`src/rtl/riscv_zero_fetch.sv`:
```
// riscv_zero_fetch: single-outstanding instruction fetch unit.
// Issues one word read at a time, presents the returned word to decode
// through registered outputs, parks one response in a skid buffer while
// decode stalls, and flushes or drops in-flight work on a redirect.
module riscv_zero_fetch #(
    parameter logic [31:0] RESET_PC = 32'h0000_0000,
    parameter logic [31:0] NOP_INST = 32'h0000_0013
) (
    input  logic        clk,
    input  logic        reset,
    output logic        imem_req,
    output logic [31:0] imem_addr,
    input  logic        imem_ready,
    input  logic        imem_rvalid,
    input  logic [31:0] imem_rdata,
    input  logic        stall,
    input  logic        redirect_en,
    input  logic [31:0] redirect_pc,
    output logic        inst_valid,
    output logic [31:0] inst_data,
    output logic [31:0] pc_out
);

    typedef enum logic [1:0] {
        ST_REQ,   // request on the bus, waiting for acceptance
        ST_WAIT,  // request accepted, waiting for its response
        ST_DROP,  // stale request in flight, its response is thrown away
        ST_HOLD   // response parked in the skid buffer behind a stalled word
    } state_t;

    state_t      state_q, state_d;
    logic [31:0] fetch_pc_q, fetch_pc_d;
    logic [31:0] skid_data_q, skid_data_d;
    logic [31:0] skid_pc_q, skid_pc_d;
    logic        inst_valid_q, inst_valid_d;
    logic [31:0] inst_data_q, inst_data_d;
    logic [31:0] pc_out_q, pc_out_d;
    logic        slot_free;

    // Decode can take a new word this cycle if nothing is shown or it is being consumed.
    assign slot_free = !inst_valid_q || !stall;

    // Request is a pure decode of the state, masked so nothing is issued while reset is held.
    assign imem_req  = (state_q == ST_REQ) && !reset;
    assign imem_addr = fetch_pc_q & 32'hFFFF_FFFC;

    assign inst_valid = inst_valid_q;
    assign inst_data  = inst_data_q;
    assign pc_out     = pc_out_q;

    // Next-state logic: redirect overrides normal response and stall handling.
    always_comb begin
        // NOTE: every _d starts from its _q so no path through this block can infer a latch.
        state_d      = state_q;
        fetch_pc_d   = fetch_pc_q;
        skid_data_d  = skid_data_q;
        skid_pc_d    = skid_pc_q;
        inst_valid_d = inst_valid_q;
        inst_data_d  = inst_data_q;
        pc_out_d     = pc_out_q;

        if (redirect_en) begin
            inst_valid_d = 1'b0;
            inst_data_d  = NOP_INST;
            skid_data_d  = 32'h0;
            skid_pc_d    = 32'h0;
            fetch_pc_d   = redirect_pc & 32'hFFFF_FFFC;
            case (state_q)
                ST_REQ:  state_d = imem_ready  ? ST_DROP : ST_REQ;
                ST_WAIT: state_d = imem_rvalid ? ST_REQ  : ST_DROP;
                ST_HOLD: state_d = ST_REQ;
                ST_DROP: state_d = ST_DROP;
                default: state_d = ST_REQ;
            endcase
        end else begin
            // A consumed word leaves the slot empty unless a new one loads below.
            if (inst_valid_q && !stall) begin
                inst_valid_d = 1'b0;
                inst_data_d  = NOP_INST;
            end
            case (state_q)
                ST_REQ: begin
                    if (imem_ready) state_d = ST_WAIT;
                end
                ST_WAIT: begin
                    if (imem_rvalid) begin
                        fetch_pc_d = fetch_pc_q + 32'd4;
                        if (slot_free) begin
                            inst_valid_d = 1'b1;
                            inst_data_d  = imem_rdata;
                            pc_out_d     = fetch_pc_q;
                            state_d      = ST_REQ;
                        end else begin
                            skid_data_d = imem_rdata;
                            skid_pc_d   = fetch_pc_q;
                            state_d     = ST_HOLD;
                        end
                    end
                end
                ST_HOLD: begin
                    if (!stall) begin
                        inst_valid_d = 1'b1;
                        inst_data_d  = skid_data_q;
                        pc_out_d     = skid_pc_q;
                        state_d      = ST_REQ;
                    end
                end
                ST_DROP: begin
                    if (imem_rvalid) state_d = ST_REQ;
                end
                default: state_d = ST_REQ;
            endcase
        end
    end

    // State and output registers with synchronous reset.
    always_ff @(posedge clk) begin
        // NOTE: non-blocking assignments so every register samples pre-edge values.
        if (reset) begin
            state_q      <= ST_REQ;
            fetch_pc_q   <= RESET_PC & 32'hFFFF_FFFC;
            skid_data_q  <= 32'h0;
            skid_pc_q    <= 32'h0;
            inst_valid_q <= 1'b0;
            inst_data_q  <= NOP_INST;
            pc_out_q     <= 32'h0;
        end else begin
            state_q      <= state_d;
            fetch_pc_q   <= fetch_pc_d;
            skid_data_q  <= skid_data_d;
            skid_pc_q    <= skid_pc_d;
            inst_valid_q <= inst_valid_d;
            inst_data_q  <= inst_data_d;
            pc_out_q     <= pc_out_d;
        end
    end

endmodule

```
`config.mk`:
```
export PLATFORM = asap7
export DESIGN_NAME = riscv_zero_fetch
export DESIGN_NICKNAME = d
export VERILOG_FILES = /design/src/rtl/riscv_zero_fetch.sv
export SDC_FILE = /design/constraint.sdc
export NUM_CORES = 1
export LEC_CHECK = 0
export BUFFER_PORTS_ARGS = -buffer_cell BUFx2_ASAP7_75t_R
export CAP_MARGIN = 20
export CORE_UTILIZATION = 46
export CORNER = BC
export DETAILED_ROUTE_END_ITERATION = 10
export GPL_TIMING_DRIVEN = 0
export PLACE_DENSITY = 0.69
export SYNTH_ARGS = -nofsm -noshare
export SYNTH_HDL_FRONTEND = slang
export SYNTH_SLANG_ARGS = --single-unit
```
`constraint.sdc`:
```
# times in ps, capacitances in fF
create_clock -name clk -period 490 [get_ports clk]
set_clock_uncertainty 10 [all_clocks]
set_input_delay 0 -clock clk [delete_from_list [all_inputs] [get_ports clk]]
set_output_delay 0 -clock clk [all_outputs]
set_load 5 [all_outputs]
```
==> flow_summary.html, run 1 <==
<table>
<tr><th>Metric</th><th>Value</th></tr>
<tr><th colspan="2">Route</th></tr>
<tr><td>DRC violations left</td><td>0</td></tr>
<tr><td>Starting DRC count in detailed routing</td><td>183</td></tr>
<tr><td>First-pass iteration count of the detailed router</td><td>4</td></tr>
<tr><td>Remaining antenna violation count</td><td>0</td></tr>
<tr><td>Final WL</td><td>3160 microns</td></tr>
<tr><td>Total number of vias</td><td>10600</td></tr>
<tr><td>Avg Vias per Cell</td><td>6.96</td></tr>
<tr><td>Final routed wire length divided by cell count</td><td>2.08 microns</td></tr>
<tr><th colspan="2">Outcome</th></tr>
<tr><td>Violated checks</td><td>hold timing</td></tr>
<tr><td>Outcome</td><td>finished, violations left</td></tr>
<tr><th colspan="2">Timing</th></tr>
<tr><td>Worst setup margin</td><td>229 ps</td></tr>
<tr><td>Final hold slack</td><td>-0.970 ps</td></tr>
<tr><td>Part of the cycle the worst path needs</td><td>53.3%</td></tr>
<tr><td>Max-slew violation count</td><td>0</td></tr>
<tr><td>RSZ-0062 raised after global routing</td><td>no</td></tr>
<tr><td>Worst slew slack as a fraction of its limit</td><td>80.8%</td></tr>
<tr><td>Clock period minus worst slack</td><td>261 ps</td></tr>
<tr><td>Final hold violations</td><td>5</td></tr>
<tr><td>Maximum clock frequency</td><td>3830 MHz</td></tr>
<tr><td>Total negative setup slack</td><td>0 ps</td></tr>
<tr><td>Slew at the pin closest to its max-slew limit</td><td>61.3 ps</td></tr>
<tr><td>Final count of negative-setup-slack endpoints</td><td>0</td></tr>
<tr><th colspan="2">Clocking</th></tr>
<tr><td>Post-CTS Resized</td><td>0</td></tr>
<tr><td>Post-CTS Hold Buffers</td><td>235</td></tr>
<tr><td>Clock tree from TritonCTS</td><td>built</td></tr>
<tr><td>Total clock buffers created by CTS</td><td>17</td></tr>
<tr><td>Largest buffer count on any clock path</td><td>2</td></tr>
<tr><td>Clock latency on the worst-skew pair</td><td>67 ps</td></tr>
<tr><td>Number of levels the H-tree was split into</td><td>4</td></tr>
<tr><td>CTS clock-pin slew for the worst setup and hold paths</td><td>15 ps</td></tr>
<tr><td>Post-CTS Setup Repair Bufs</td><td>0</td></tr>
<tr><td>Num Clock Sinks</td><td>157</td></tr>
<tr><td>CTS root buffer</td><td>BUFx4_ASAP7_75t_R</td></tr>
<tr><th colspan="2">Global route</th></tr>
<tr><td>Total track usage</td><td>11.8%</td></tr>
<tr><td>Grt total ovfl</td><td>0</td></tr>
<tr><td>Global-route wire length before repair</td><td>4680 microns</td></tr>
<tr><td>Number of global-route vias before repair</td><td>9463</td></tr>
<tr><td>Pin count of the biggest net entering global routing</td><td>19</td></tr>
<tr><th colspan="2">Place</th></tr>
<tr><td>IO Port Bufs</td><td>158</td></tr>
<tr><td>Cell count after placement</td><td>1141</td></tr>
<tr><td>Pre-CTS worst setup slack</td><td>244 ps</td></tr>
<tr><td>Final estimated routing congestion in global placement</td><td>0.578</td></tr>
<tr><td>Post-DP HPWL</td><td>2060 microns</td></tr>
<tr><th colspan="2">Setup path</th></tr>
<tr><td>Crit path required time</td><td>538 ps</td></tr>
<tr><td>Critical register-to-register path startpoint</td><td>state_q[0]$_SDFFE_PP0P_</td></tr>
<tr><td>Crit-path leading delay family</td><td>buffers and inverters</td></tr>
<tr><td>Worst setup path endpoint</td><td>inst_data[22]$_SDFF_PP0_</td></tr>
<tr><td>Source of the critical timing path</td><td>state_q[0]$_SDFFE_PP0P_</td></tr>
<tr><td>Arrival time reported for the critical path endpoint</td><td>309 ps</td></tr>
<tr><td>Highest cell delay on the worst timing path</td><td>35 ps</td></tr>
<tr><td>Maximum fanout along the worst path</td><td>10</td></tr>
<tr><td>Crit path buffers/inverters</td><td>6</td></tr>
<tr><td>Reg2reg end</td><td>inst_data[22]$_SDFF_PP0_</td></tr>
<tr><td>CP max-delay cell</td><td>DFFHQNx1_ASAP7_75t_R</td></tr>
<tr><td>Type of the setup path with the least slack</td><td>reg2reg</td></tr>
<tr><td>Most common cell on crit path</td><td>BUFx2_ASAP7_75t_R</td></tr>
<tr><td>Levels on crit path</td><td>10</td></tr>
<tr><td>Chain of cells forming the critical path</td><td>BUFx2, INVx1, AND3x1, NAND2x1, BUFx2, BUFx2, OA222x2, BUFx2, NOR2x1, BUFx2</td></tr>
<tr><td>Worst reg2reg setup slack</td><td>229 ps</td></tr>
<tr><td>Launching element type of the critical path</td><td>register</td></tr>
<tr><td>Worst reg2reg path depth</td><td>10</td></tr>
<tr><td>Critical path capture point type</td><td>register</td></tr>
<tr><th colspan="2">Floorplanning</th></tr>
<tr><td>Initial Utilization</td><td>46.8%</td></tr>
<tr><td>X dimension of the die</td><td>17.6 microns</td></tr>
<tr><td>Area of the die</td><td>310 sq um</td></tr>
<tr><td>Height of the die</td><td>17.6 microns</td></tr>
<tr><td>Io pins</td><td>168</td></tr>
<tr><td>Row cnt</td><td>57</td></tr>
<tr><td>Core box area</td><td>239 sq um</td></tr>
<tr><th colspan="2">Final layout</th></tr>
<tr><td>Leading cell type in the layout, fill and taps excluded</td><td>BUFx2_ASAP7_75t_R</td></tr>
<tr><td>Area added between synthesis and finish</td><td>42.0%</td></tr>
<tr><td>Final net count</td><td>1463</td></tr>
<tr><td>Antenna Cells</td><td>0</td></tr>
<tr><td>Cell Count, Final, Fillers Out</td><td>1520</td></tr>
<tr><td>Proportion of layout cells with a drive suffix above 1</td><td>56.5%</td></tr>
<tr><td>Commonest non-fill, non-tap cells in the layout</td><td>BUFx2_ASAP7_75t_R (585), DFFHQNx1_ASAP7_75t_R (157), INVx1_ASAP7_75t_R (130)</td></tr>
<tr><th colspan="2">Flow run</th></tr>
<tr><td>Count of max-cap constraint violations</td><td>0</td></tr>
<tr><th colspan="2">Synth</th></tr>
<tr><td>Number of synthesized register bits</td><td>157</td></tr>
<tr><td>Syn Area/Cell</td><td>0.129 sq um</td></tr>
<tr><td>Count of mapped cells out of synthesis</td><td>866</td></tr>
<tr><td>Biggest area contributors in the synthesized netlist</td><td>DFFHQNx1_ASAP7_75t_R (41%), OA211x2_ASAP7_75t_R (9.8%), NAND2x1_ASAP7_75t_R (6.0%)</td></tr>
<tr><td>Area of the mapped netlist</td><td>112 sq um</td></tr>
<tr><td>Post-synth top area share</td><td>40.8%</td></tr>
<tr><td>Leading register cell type out of synthesis</td><td>DFFHQNx1_ASAP7_75t_R</td></tr>
<tr><td>Leading area contributor after synthesis</td><td>DFFHQNx1_ASAP7_75t_R</td></tr>
<tr><td>Yosys cell types</td><td>33</td></tr>
<tr><td>Share of flip-flops with an asynchronous set or reset</td><td>0%</td></tr>
<tr><td>Ys Warns</td><td>1</td></tr>
<tr><td>Part of the Yosys area used for sequential elements</td><td>40.8%</td></tr>
<tr><th colspan="2">Worst hold path</th></tr>
<tr><td>Tightest Hold Check Type</td><td>in2reg</td></tr>
<tr><th colspan="2">Power</th></tr>
<tr><td>Worst IR Drop VDD</td><td>3150 uV</td></tr>
<tr><td>Power Dens Cells</td><td>7230 mW/mm^2</td></tr>
<tr><td>Leakage</td><td>100 nW</td></tr>
</table>
-- sequential cells by signal, summed over array words and instances, names as in the netlist --
signal,flops
pc_out,30
state_q,2
skid_data_q,32
inst_data,32
skid_pc_q,30
fetch_pc_q,30
inst_valid,1
-- worst reg2reg max path, delay by kind of cell, from the launching register on --
family | cells | stage delay [ps]
buffers and inverters | 6 | 126
AND/OR/NAND/NOR | 3 | 52
flip-flops | 1 | 35
AO/OA/AOI/OAI | 1 | 29
-- stage by stage --
stage / cell area (sq um) / total power, mW / util, % / hold slack (ps)
floorplan: 112 / 0.602 / - / -4.12
global placement: 127 / 0.639 / 53.1 / 9.86
detailed placement: 127 / 0.639 / 53.1 / 9.80
CTS: 151 / 1.13 / 63.1 / -46.3
global route: 159 / 1.17 / 66.5 / -0.340
finish: 159 / 1.15 / 66.5 / -0.970
-- worst min path at each step --
stage | from | to | slack [ps] | depth (start not counted)
floorplan | redirect_pc[31] | fetch_pc_q[31]$_SDFFE_PP0P_ | -4 | 1
global placement | redirect_pc[31] | fetch_pc_q[31]$_SDFFE_PP0P_ | 10 | 2
detailed placement | redirect_pc[31] | fetch_pc_q[31]$_SDFFE_PP0P_ | 10 | 2
CTS | redirect_pc[8] | fetch_pc_q[8]$_SDFFE_PP0P_ | -46 | 3
global route | stall | inst_data[25]$_SDFF_PP0_ | -0.3 | 6
finish | stall | inst_data[25]$_SDFF_PP0_ | -1 | 6
-- kinds of logic (layout without fill, tap and decap cells) --
| group | count (synthesis) | after routing | synth area share, % |
|---|---|---|---|
| DFF | 157 | 157 | 40.8 |
| xor gates and xnor gates | 7 | 7 | 1.00 |
| and+or+nand+nor | 276 | 276 | 22.4 |
| AOI/OAI and AO/OA | 214 | 214 | 25.3 |
| other | 1 | 4 | 0.0390 |
| buffers and inverters | 211 | 748 | 10.4 |
-- synth_stat cells (3+ instances only) --
library cell / n
AND4x1_ASAP7_75t_R: 6
DFFHQNx1_ASAP7_75t_R: 157
XNOR2x2_ASAP7_75t_R: 7
NAND2x1_ASAP7_75t_R: 77
AO22x1_ASAP7_75t_R: 9
OR3x1_ASAP7_75t_R: 63
AND5x1_ASAP7_75t_R: 3
AO32x1_ASAP7_75t_R: 10
OA222x2_ASAP7_75t_R: 29
AO221x1_ASAP7_75t_R: 5
OR4x1_ASAP7_75t_R: 11
AOI211x1_ASAP7_75t_R: 32
OR4x2_ASAP7_75t_R: 4
NOR2x1_ASAP7_75t_R: 57
OR5x1_ASAP7_75t_R: 5
OA21x2_ASAP7_75t_R: 11
OR2x2_ASAP7_75t_R: 9
INVx1_ASAP7_75t_R: 130
AO21x1_ASAP7_75t_R: 13
AND2x2_ASAP7_75t_R: 16
BUFx2_ASAP7_75t_R: 80
OA211x2_ASAP7_75t_R: 94
OAI21x1_ASAP7_75t_R: 8
AND3x1_ASAP7_75t_R: 17
-- routing by layer --
layer | wire length [microns] | share of wire [%] | global-route usage, %
M2 | 1140 | 36 | 27.6
M3 | 1580 | 50 | 23.9
M4 | 352 | 11 | 3.12
M5 | 93 | 2.9 | 2.66
M6 | 0 | 0 | 0
M7 | 0 | 0 | 0
-- report_power, final --
part           internal (mW)  switching, mW
logic                 0.0884         0.0857
registers              0.494        0.00983
clock network          0.226          0.248
total                  0.808          0.343
-- layout make-up --
class                   count  area (sq um)
well taps                 114          3.32
multi-input cells         497          54.6
repair buffers            505          36.8
clock inverters            15          3.44
fillers                  1225          80.2
plain buffers              81          5.98
clock buffers              17          3.37
inverters                 130          5.69
flip-flops and latches    157          45.8
tie cells                   4         0.175
Note: power is estimated with default switching activity, not from simulation.
==> run 2, diff against run 1 <==
Clock period 490 ps to 260 ps, I/O delays scaled along.
==> run 2 against run 1 <==
The flow now finishes without violations. First-iteration DRC count rose by 3.8%. Clock power is 89% higher. Power is 89% higher. Cell area about the same. Global-route usage is 0.11 points higher. Wire length rose by 2.4%. Register-to-register slack got worse by 220 ps. Non-clock buffer count shrank 2. Fmax is 2.5% higher. Sequential power increased by 88%. Sequential share of layout area hardly changed. Critical endpoint is now inst_data[26]$_SDFF_PP0_.
==> flow_summary.html, run 2 (synthesis gave the netlist of run 1 again) <==
<table>
<tr><th>Metric</th><th>Value</th></tr>
<tr><th colspan="2">Outcome</th></tr>
<tr><td>Outcome</td><td>complete, no violations</td></tr>
<tr><th colspan="2">Route</th></tr>
<tr><td>Starting DRC count in detailed routing</td><td>190</td></tr>
<tr><td>Final routed wire length divided by cell count</td><td>2.13 microns</td></tr>
<tr><td>Avg Vias per Cell</td><td>7.07</td></tr>
<tr><td>Sum of routed wire segments on M2</td><td>1170 microns</td></tr>
<tr><td>Wire length on M4</td><td>332 microns</td></tr>
<tr><td>Remaining antenna violation count</td><td>0</td></tr>
<tr><td>Routed wl M3</td><td>1640 microns</td></tr>
<tr><td>First-pass iteration count of the detailed router</td><td>4</td></tr>
<tr><td>Final WL</td><td>3240 microns</td></tr>
<tr><td>Total number of vias</td><td>10700</td></tr>
<tr><td>DRC violations left</td><td>0</td></tr>
<tr><th colspan="2">Timing</th></tr>
<tr><td>Max-slew violation count</td><td>0</td></tr>
<tr><td>Clock period minus worst slack</td><td>255 ps</td></tr>
<tr><td>Final hold slack</td><td>0.353 ps</td></tr>
<tr><td>Final hold violations</td><td>0</td></tr>
<tr><td>Part of the cycle the worst path needs</td><td>98.1%</td></tr>
<tr><td>Maximum clock frequency</td><td>3920 MHz</td></tr>
<tr><td>Worst slew slack as a fraction of its limit</td><td>80.5%</td></tr>
<tr><td>Slew at the pin closest to its max-slew limit</td><td>62.5 ps</td></tr>
<tr><td>Final count of negative-setup-slack endpoints</td><td>0</td></tr>
<tr><td>Worst setup margin</td><td>4.96 ps</td></tr>
<tr><th colspan="2">Clocking</th></tr>
<tr><td>Clock tree from TritonCTS</td><td>built</td></tr>
<tr><td>Post-CTS Setup Repair Bufs</td><td>0</td></tr>
<tr><td>Largest buffer count on any clock path</td><td>2</td></tr>
<tr><td>Clock latency on the worst-skew pair</td><td>67 ps</td></tr>
<tr><td>CTS root buffer</td><td>BUFx4_ASAP7_75t_R</td></tr>
<tr><td>Number of levels the H-tree was split into</td><td>4</td></tr>
<tr><td>Num Clock Sinks</td><td>157</td></tr>
<tr><td>Total clock buffers created by CTS</td><td>17</td></tr>
<tr><td>CTS clock-pin slew for the worst setup and hold paths</td><td>14 ps</td></tr>
<tr><th colspan="2">Floorplanning</th></tr>
<tr><td>Initial Utilization</td><td>46.8%</td></tr>
<tr><td>Area of the die</td><td>310 sq um</td></tr>
<tr><td>Row cnt</td><td>57</td></tr>
<tr><td>Io pins</td><td>168</td></tr>
<tr><td>Core box area</td><td>239 sq um</td></tr>
<tr><td>Height of the die</td><td>17.6 microns</td></tr>
<tr><td>X dimension of the die</td><td>17.6 microns</td></tr>
<tr><th colspan="2">Flow run</th></tr>
<tr><td>Count of max-cap constraint violations</td><td>0</td></tr>
<tr><th colspan="2">Place</th></tr>
<tr><td>Pre-CTS worst setup slack</td><td>14.4 ps</td></tr>
<tr><td>Cell count after placement</td><td>1141</td></tr>
<tr><td>Final estimated routing congestion in global placement</td><td>0.578</td></tr>
<tr><td>IO Port Bufs</td><td>158</td></tr>
<tr><td>Post-DP HPWL</td><td>2060 microns</td></tr>
<tr><th colspan="2">Worst hold path</th></tr>
<tr><td>Tightest Hold Check Type</td><td>in2reg</td></tr>
<tr><td>WHS Path Cells</td><td>5</td></tr>
<tr><td>Hold Path Origin</td><td>reset</td></tr>
<tr><td>Hold EP</td><td>inst_data[0]$_SDFF_PP1_</td></tr>
<tr><th colspan="2">Final layout</th></tr>
<tr><td>Layout fillers</td><td>1216</td></tr>
<tr><td>Commonest non-fill, non-tap cells in the layout</td><td>BUFx2_ASAP7_75t_R (583), DFFHQNx1_ASAP7_75t_R (157), INVx1_ASAP7_75t_R (129)</td></tr>
<tr><td>Leading cell type in the layout, fill and taps excluded</td><td>BUFx2_ASAP7_75t_R</td></tr>
<tr><td>Area added between synthesis and finish</td><td>41.9%</td></tr>
<tr><td>Proportion of layout cells with a drive suffix above 1</td><td>56.6%</td></tr>
<tr><td>Final net count</td><td>1461</td></tr>
<tr><td>Finished Core Util</td><td>66.5%</td></tr>
<tr><td>Antenna Cells</td><td>0</td></tr>
<tr><td>Cell Count, Final, Fillers Out</td><td>1518</td></tr>
<tr><th colspan="2">Setup path</th></tr>
<tr><td>Maximum fanout along the worst path</td><td>10</td></tr>
<tr><td>Most common cell on crit path</td><td>BUFx2_ASAP7_75t_R</td></tr>
<tr><td>Reg2reg end</td><td>inst_data[26]$_SDFF_PP0_</td></tr>
<tr><td>CP max-delay cell</td><td>DFFHQNx1_ASAP7_75t_R</td></tr>
<tr><td>Worst reg2reg setup slack</td><td>5 ps</td></tr>
<tr><td>Critical path capture point type</td><td>register</td></tr>
<tr><td>Crit path required time</td><td>309 ps</td></tr>
<tr><td>Arrival time reported for the critical path endpoint</td><td>304 ps</td></tr>
<tr><td>Launching element type of the critical path</td><td>register</td></tr>
<tr><td>Chain of cells forming the critical path</td><td>BUFx2, AND3x2, NAND2x1, BUFx2, BUFx2, OA222x2, BUFx2, NOR2x1, BUFx2</td></tr>
<tr><td>Worst reg2reg path depth</td><td>9</td></tr>
<tr><td>Critical register-to-register path startpoint</td><td>state_q[1]$_SDFFE_PP0P_</td></tr>
<tr><td>Highest cell delay on the worst timing path</td><td>44 ps</td></tr>
<tr><td>Type of the setup path with the least slack</td><td>reg2reg</td></tr>
<tr><th colspan="2">Global route</th></tr>
<tr><td>Global-route wire length before repair</td><td>4700 microns</td></tr>
<tr><td>Number of global-route vias before repair</td><td>9509</td></tr>
<tr><td>Total track usage</td><td>11.9%</td></tr>
<tr><td>Grt total ovfl</td><td>0</td></tr>
<tr><td>Pin count of the biggest net entering global routing</td><td>19</td></tr>
<tr><th colspan="2">Power</th></tr>
<tr><td>Total power draw</td><td>2.18 mW</td></tr>
<tr><td>Power Dens Cells</td><td>13700 mW/mm^2</td></tr>
<tr><td>Leakage</td><td>99.8 nW</td></tr>
<tr><td>Worst IR Drop VDD</td><td>5950 uV</td></tr>
</table>
run 2: changes by cell type in the layout (fill, tap and decap cells not counted):
cell / before / now
AND3x1_ASAP7_75t_R: 17 / 16
AND3x2_ASAP7_75t_R: 0 / 1
AO221x1_ASAP7_75t_R: 5 / 4
AO221x2_ASAP7_75t_R: 0 / 1
BUFx2_ASAP7_75t_R: 585 / 583
INVx1_ASAP7_75t_R: 130 / 129
INVx2_ASAP7_75t_R: 0 / 1
run 2: repair_timing:
action,in CTS,in global routing
endpoints found under the setup margin,0,8
endpoints found under the hold margin,127,83
gates resized for setup,0,3
hold buffers,236,109
run 2: worst max-delay path by stage:
stage / endpoint / cells after the start / startpoint / slack (ps)
floorplan: fetch_pc_q[26]$_SDFFE_PP0P_ / 6 / fetch_pc_q[6]$_SDFFE_PP0P_ / 28
global placement: fetch_pc_q[26]$_SDFFE_PP0P_ / 6 / fetch_pc_q[6]$_SDFFE_PP0P_ / 15
detailed placement: fetch_pc_q[26]$_SDFFE_PP0P_ / 6 / fetch_pc_q[6]$_SDFFE_PP0P_ / 14
CTS: inst_data[27]$_SDFF_PP0_ / 10 / state_q[0]$_SDFFE_PP0P_ / 4
global route: inst_data[26]$_SDFF_PP0_ / 9 / state_q[1]$_SDFFE_PP0P_ / -2
finish: inst_data[26]$_SDFF_PP0_ / 9 / state_q[1]$_SDFFE_PP0P_ / 5
run 2: through the flow:
stage	setup TNS, ps	cell area, sq um
floorplan	0	112
global route	-1.94	159
finish	0	159
global placement	0	127
detailed placement	0	127
CTS	0	151
run 2: cell type report:
cell class | instances | area [sq um] | area share (%)
Multi-Input combinational cell | 497 | 54.6 | 34.3
Sequential cell | 157 | 45.8 | 28.8
Timing Repair Buffer | 503 | 36.7 | 23.1
Buffer | 81 | 5.98 | 3.76
Inverter | 130 | 5.70 | 3.58
Clock inverter | 15 | 3.44 | 2.16
Clock buffer | 17 | 3.37 | 2.12
Tap cell | 114 | 3.32 | 2.09
Tie cell | 4 | 0.175 | 0.110
run 2: critical path, delay by kind of cell (launching register included):
| family | cells | cell delay, ps |
|---|---|---|
| compound gates | 1 | 29 |
| buf+inv | 5 | 110 |
| flops | 1 | 44 |
| simple gates | 3 | 48 |
run 2: per-layer routing:
metal	track usage (%)	share of wire [%]
M3	24.3	51
M2	27.8	36
M4	3.00	10
M5	2.82	2.9
M7	0	0
M6	0	0
run 2: where the power goes:
part	internal (mW)	switching, mW	total, mW
sequential	0.931	0.0187	0.950
clock	0.426	0.467	0.893
combinational	0.172	0.165	0.336
==> run 3, diff against run 2 <==
Settings changed: BUFFER_PORTS_ARGS -buffer_cell BUFx2_ASAP7_75t_R to not set, DONT_BUFFER_PORTS set to 1, PLACE_DENSITY 0.69 to not set.
==> run 3 against run 2 <==
The run now ends with hold timing unresolved. Combinational power decreased by 2%. First-iteration DRC count rose by 28%. Register-to-register slack about the same. Non-clock buffer count down 57. Sequential power is essentially flat. Utilization is 1.7 points lower. Power increased by 4.0%. Clock power up 10%. Global-route usage shrank 0.056 points. Fmax increased by 0.48%. Count of clock-buffer cells in the layout is 3 higher. Critical endpoint is now inst_data[28]$_SDFF_PP0_. Largest cell class unchanged.
==> flow_summary.html, run 3 (synthesis gave the netlist of run 1 again) <==
<table>
<tr><th>Metric</th><th>Value</th></tr>
<tr><th colspan="2">Final layout</th></tr>
<tr><td>Final net count</td><td>1404</td></tr>
<tr><td>Antenna Cells</td><td>0</td></tr>
<tr><td>Finished Core Util</td><td>64.7%</td></tr>
<tr><td>Area added between synthesis and finish</td><td>38.2%</td></tr>
<tr><td>Commonest non-fill, non-tap cells in the layout</td><td>BUFx2_ASAP7_75t_R (526), DFFHQNx1_ASAP7_75t_R (157), INVx1_ASAP7_75t_R (129)</td></tr>
<tr><td>Proportion of layout cells with a drive suffix above 1</td><td>54.7%</td></tr>
<tr><td>Layout fillers</td><td>1167</td></tr>
<tr><td>Cell Count, Final, Fillers Out</td><td>1460</td></tr>
<tr><td>Leading cell type in the layout, fill and taps excluded</td><td>BUFx2_ASAP7_75t_R</td></tr>
<tr><th colspan="2">Floorplanning</th></tr>
<tr><td>Height of the die</td><td>17.6 microns</td></tr>
<tr><td>Area of the die</td><td>310 sq um</td></tr>
<tr><td>Core box area</td><td>239 sq um</td></tr>
<tr><td>Initial Utilization</td><td>46.8%</td></tr>
<tr><td>X dimension of the die</td><td>17.6 microns</td></tr>
<tr><td>Row cnt</td><td>57</td></tr>
<tr><td>Io pins</td><td>168</td></tr>
<tr><th colspan="2">Timing</th></tr>
<tr><td>RSZ-0062 raised after global routing</td><td>no</td></tr>
<tr><td>Slew at the pin closest to its max-slew limit</td><td>62.9 ps</td></tr>
<tr><td>Final count of negative-setup-slack endpoints</td><td>0</td></tr>
<tr><td>Max-slew violation count</td><td>0</td></tr>
<tr><td>Part of the cycle the worst path needs</td><td>97.6%</td></tr>
<tr><td>Clock period minus worst slack</td><td>254 ps</td></tr>
<tr><td>Worst slew slack as a fraction of its limit</td><td>80.4%</td></tr>
<tr><td>Final hold violations</td><td>1</td></tr>
<tr><td>Maximum clock frequency</td><td>3940 MHz</td></tr>
<tr><td>Total negative setup slack</td><td>0 ps</td></tr>
<tr><td>Final hold slack</td><td>-0.0311 ps</td></tr>
<tr><th colspan="2">Power</th></tr>
<tr><td>Sw Pwr</td><td>0.612 mW</td></tr>
<tr><td>Switching part of the total power</td><td>27.0%</td></tr>
<tr><td>Part of the power in registers</td><td>42.0%</td></tr>
<tr><td>Total power draw</td><td>2.27 mW</td></tr>
<tr><td>Comb pwr share</td><td>14.5%</td></tr>
<tr><td>Clock network fraction of total power</td><td>43.5%</td></tr>
<tr><td>Power Dens Cells</td><td>14600 mW/mm^2</td></tr>
<tr><td>Worst IR Drop VDD</td><td>7350 uV</td></tr>
<tr><td>Leakage</td><td>97.2 nW</td></tr>
<tr><td>Int Power</td><td>1.65 mW</td></tr>
<tr><th colspan="2">Setup path</th></tr>
<tr><td>Maximum fanout along the worst path</td><td>10</td></tr>
<tr><td>Crit-path leading delay family</td><td>buffers and inverters</td></tr>
<tr><td>Chain of cells forming the critical path</td><td>BUFx2, INVx1, AND3x1, NAND2x1, BUFx2, BUFx2, OA222x2, BUFx2, NOR2x1</td></tr>
<tr><td>Most common cell on crit path</td><td>BUFx2_ASAP7_75t_R</td></tr>
<tr><td>Worst reg2reg path depth</td><td>9</td></tr>
<tr><td>Type of the setup path with the least slack</td><td>reg2reg</td></tr>
<tr><td>Worst reg2reg setup slack</td><td>6 ps</td></tr>
<tr><td>Levels on crit path</td><td>9</td></tr>
<tr><td>Arrival time reported for the critical path endpoint</td><td>296 ps</td></tr>
<tr><td>Crit path buffers/inverters</td><td>5</td></tr>
<tr><td>CP max-delay cell</td><td>AND3x1_ASAP7_75t_R</td></tr>
<tr><td>Highest cell delay on the worst timing path</td><td>36 ps</td></tr>
<tr><td>Launching element type of the critical path</td><td>register</td></tr>
<tr><td>Crit path required time</td><td>302 ps</td></tr>
<tr><td>Critical path capture point type</td><td>register</td></tr>
<tr><th colspan="2">Global route</th></tr>
<tr><td>Pin count of the biggest net entering global routing</td><td>17</td></tr>
<tr><td>Grt total ovfl</td><td>0</td></tr>
<tr><td>Global-route wire length before repair</td><td>4630 microns</td></tr>
<tr><td>Total track usage</td><td>11.8%</td></tr>
<tr><td>Number of global-route vias before repair</td><td>8857</td></tr>
<tr><th colspan="2">Route</th></tr>
<tr><td>Final WL</td><td>3330 microns</td></tr>
<tr><td>Avg Vias per Cell</td><td>7.16</td></tr>
<tr><td>Uppermost metal layer occupied by signal nets</td><td>M5</td></tr>
<tr><td>Remaining antenna violation count</td><td>0</td></tr>
<tr><td>First-pass iteration count of the detailed router</td><td>4</td></tr>
<tr><td>Total number of vias</td><td>10500</td></tr>
<tr><td>Starting DRC count in detailed routing</td><td>244</td></tr>
<tr><td>DRC violations left</td><td>0</td></tr>
<tr><td>Final routed wire length divided by cell count</td><td>2.28 microns</td></tr>
<tr><td>Routed wl M3</td><td>1650 microns</td></tr>
<tr><td>Wire length on M4</td><td>348 microns</td></tr>
<tr><td>Sum of routed wire segments on M2</td><td>1220 microns</td></tr>
<tr><th colspan="2">Clocking</th></tr>
<tr><td>Clock latency on the worst-skew pair</td><td>64 ps</td></tr>
<tr><td>Total clock buffers created by CTS</td><td>17</td></tr>
<tr><td>Largest buffer count on any clock path</td><td>2</td></tr>
<tr><td>CTS root buffer</td><td>BUFx4_ASAP7_75t_R</td></tr>
<tr><td>Num Clock Sinks</td><td>157</td></tr>
<tr><td>Clock tree from TritonCTS</td><td>built</td></tr>
<tr><td>CTS clock-pin slew for the worst setup and hold paths</td><td>16 ps</td></tr>
<tr><td>Number of levels the H-tree was split into</td><td>4</td></tr>
<tr><td>Post-CTS Setup Repair Bufs</td><td>0</td></tr>
<tr><th colspan="2">Flow run</th></tr>
<tr><td>Count of max-cap constraint violations</td><td>0</td></tr>
<tr><th colspan="2">Place</th></tr>
<tr><td>Cell count after placement</td><td>983</td></tr>
<tr><td>Post-DP HPWL</td><td>2150 microns</td></tr>
<tr><td>IO Port Bufs</td><td>0</td></tr>
<tr><td>Final estimated routing congestion in global placement</td><td>0.585</td></tr>
<tr><th colspan="2">Outcome</th></tr>
<tr><td>Violated checks</td><td>hold timing</td></tr>
<tr><td>Outcome</td><td>finished, violations left</td></tr>
<tr><th colspan="2">Worst hold path</th></tr>
<tr><td>WHS Path Cells</td><td>7</td></tr>
<tr><td>Tightest Hold Check Type</td><td>in2reg</td></tr>
</table>
## run 3: cell count changes in the layout (fill, tap and decap cells not counted), sizes merged
| cell | before | now |
|---|---|---|
| BUF | 601 | 547 |
| CKINVDC | 8 | 4 |
## run 3: worst paths after layout
kind	from	to
setup reg to reg	state_q[0]$_SDFFE_PP0P_	inst_data[28]$_SDFF_PP0_
setup / recovery	state_q[0]$_SDFFE_PP0P_	inst_data[28]$_SDFF_PP0_
hold reg to reg	pc_out[16]$_SDFFE_PP0P_	pc_out[16]$_SDFFE_PP0P_
hold / removal	redirect_pc[18]	fetch_pc_q[18]$_SDFFE_PP0P_
## run 3: worst reg2reg max path, stage by stage (launching register included)
cell and delay (ps):
DFFHQNx1_ASAP7_75t_R 34, BUFx2_ASAP7_75t_R 23, INVx1_ASAP7_75t_R 22, AND3x1_ASAP7_75t_R 37, NAND2x1_ASAP7_75t_R 12, BUFx2_ASAP7_75t_R 26, BUFx2_ASAP7_75t_R 28, OA222x2_ASAP7_75t_R 30
BUFx2_ASAP7_75t_R 14, NOR2x1_ASAP7_75t_R 7
## run 3: power by group through the flow
stage / clock network [mW] / registers [mW] / logic, mW
final: 0.986 / 0.950 / 0.329
after global routing: 1.02 / 0.952 / 0.340
after CTS: 0.990 / 0.951 / 0.244
after detailed placement: 0 / 0.981 / 0.180
after global placement: 0 / 0.981 / 0.178
after floorplan: 0 / 0.977 / 0.157
## run 3: per-layer routing
layer	GRT usage, %	vias up
M1	-	3947
M2	26.6	5623
M3	23.6	763
M4	4.27	127
M5	3.29	0
M6	0	0
M7	0	-
## run 3: stage by stage
stage / setup slack [ps] / cell area, sq um / hold WS (ps)
detailed placement: 0.208 / 116 / -3.61
floorplan: 28.0 / 112 / -4.12
global route: 1.95 / 155 / -0.115
global placement: -0.747 / 116 / -3.74
CTS: 3.81 / 137 / -58.9
finish: 6.16 / 155 / -0.0311
## run 3: repair_timing
action	4_1_cts	5_1_grt
endpoints found under the setup margin	0	67
hold buffers	204	242
endpoints found under the hold margin	127	119
gates resized for setup	0	2
## run 3: final cells by class
| type | instances | area, sq um | area share (%) |
|---|---|---|---|
| tie | 4 | 0.175 | 0.113 |
| clock inverter | 11 | 2.14 | 1.38 |
| buffer | 81 | 5.98 | 3.86 |
| clock buffer | 20 | 4.68 | 3.02 |
| multi-input combinational | 497 | 54.6 | 35.3 |
| timing repair buffer | 446 | 32.5 | 21.0 |
| inverter | 130 | 5.70 | 3.68 |
| tap | 114 | 3.32 | 2.15 |
| sequential | 157 | 45.8 | 29.6 |
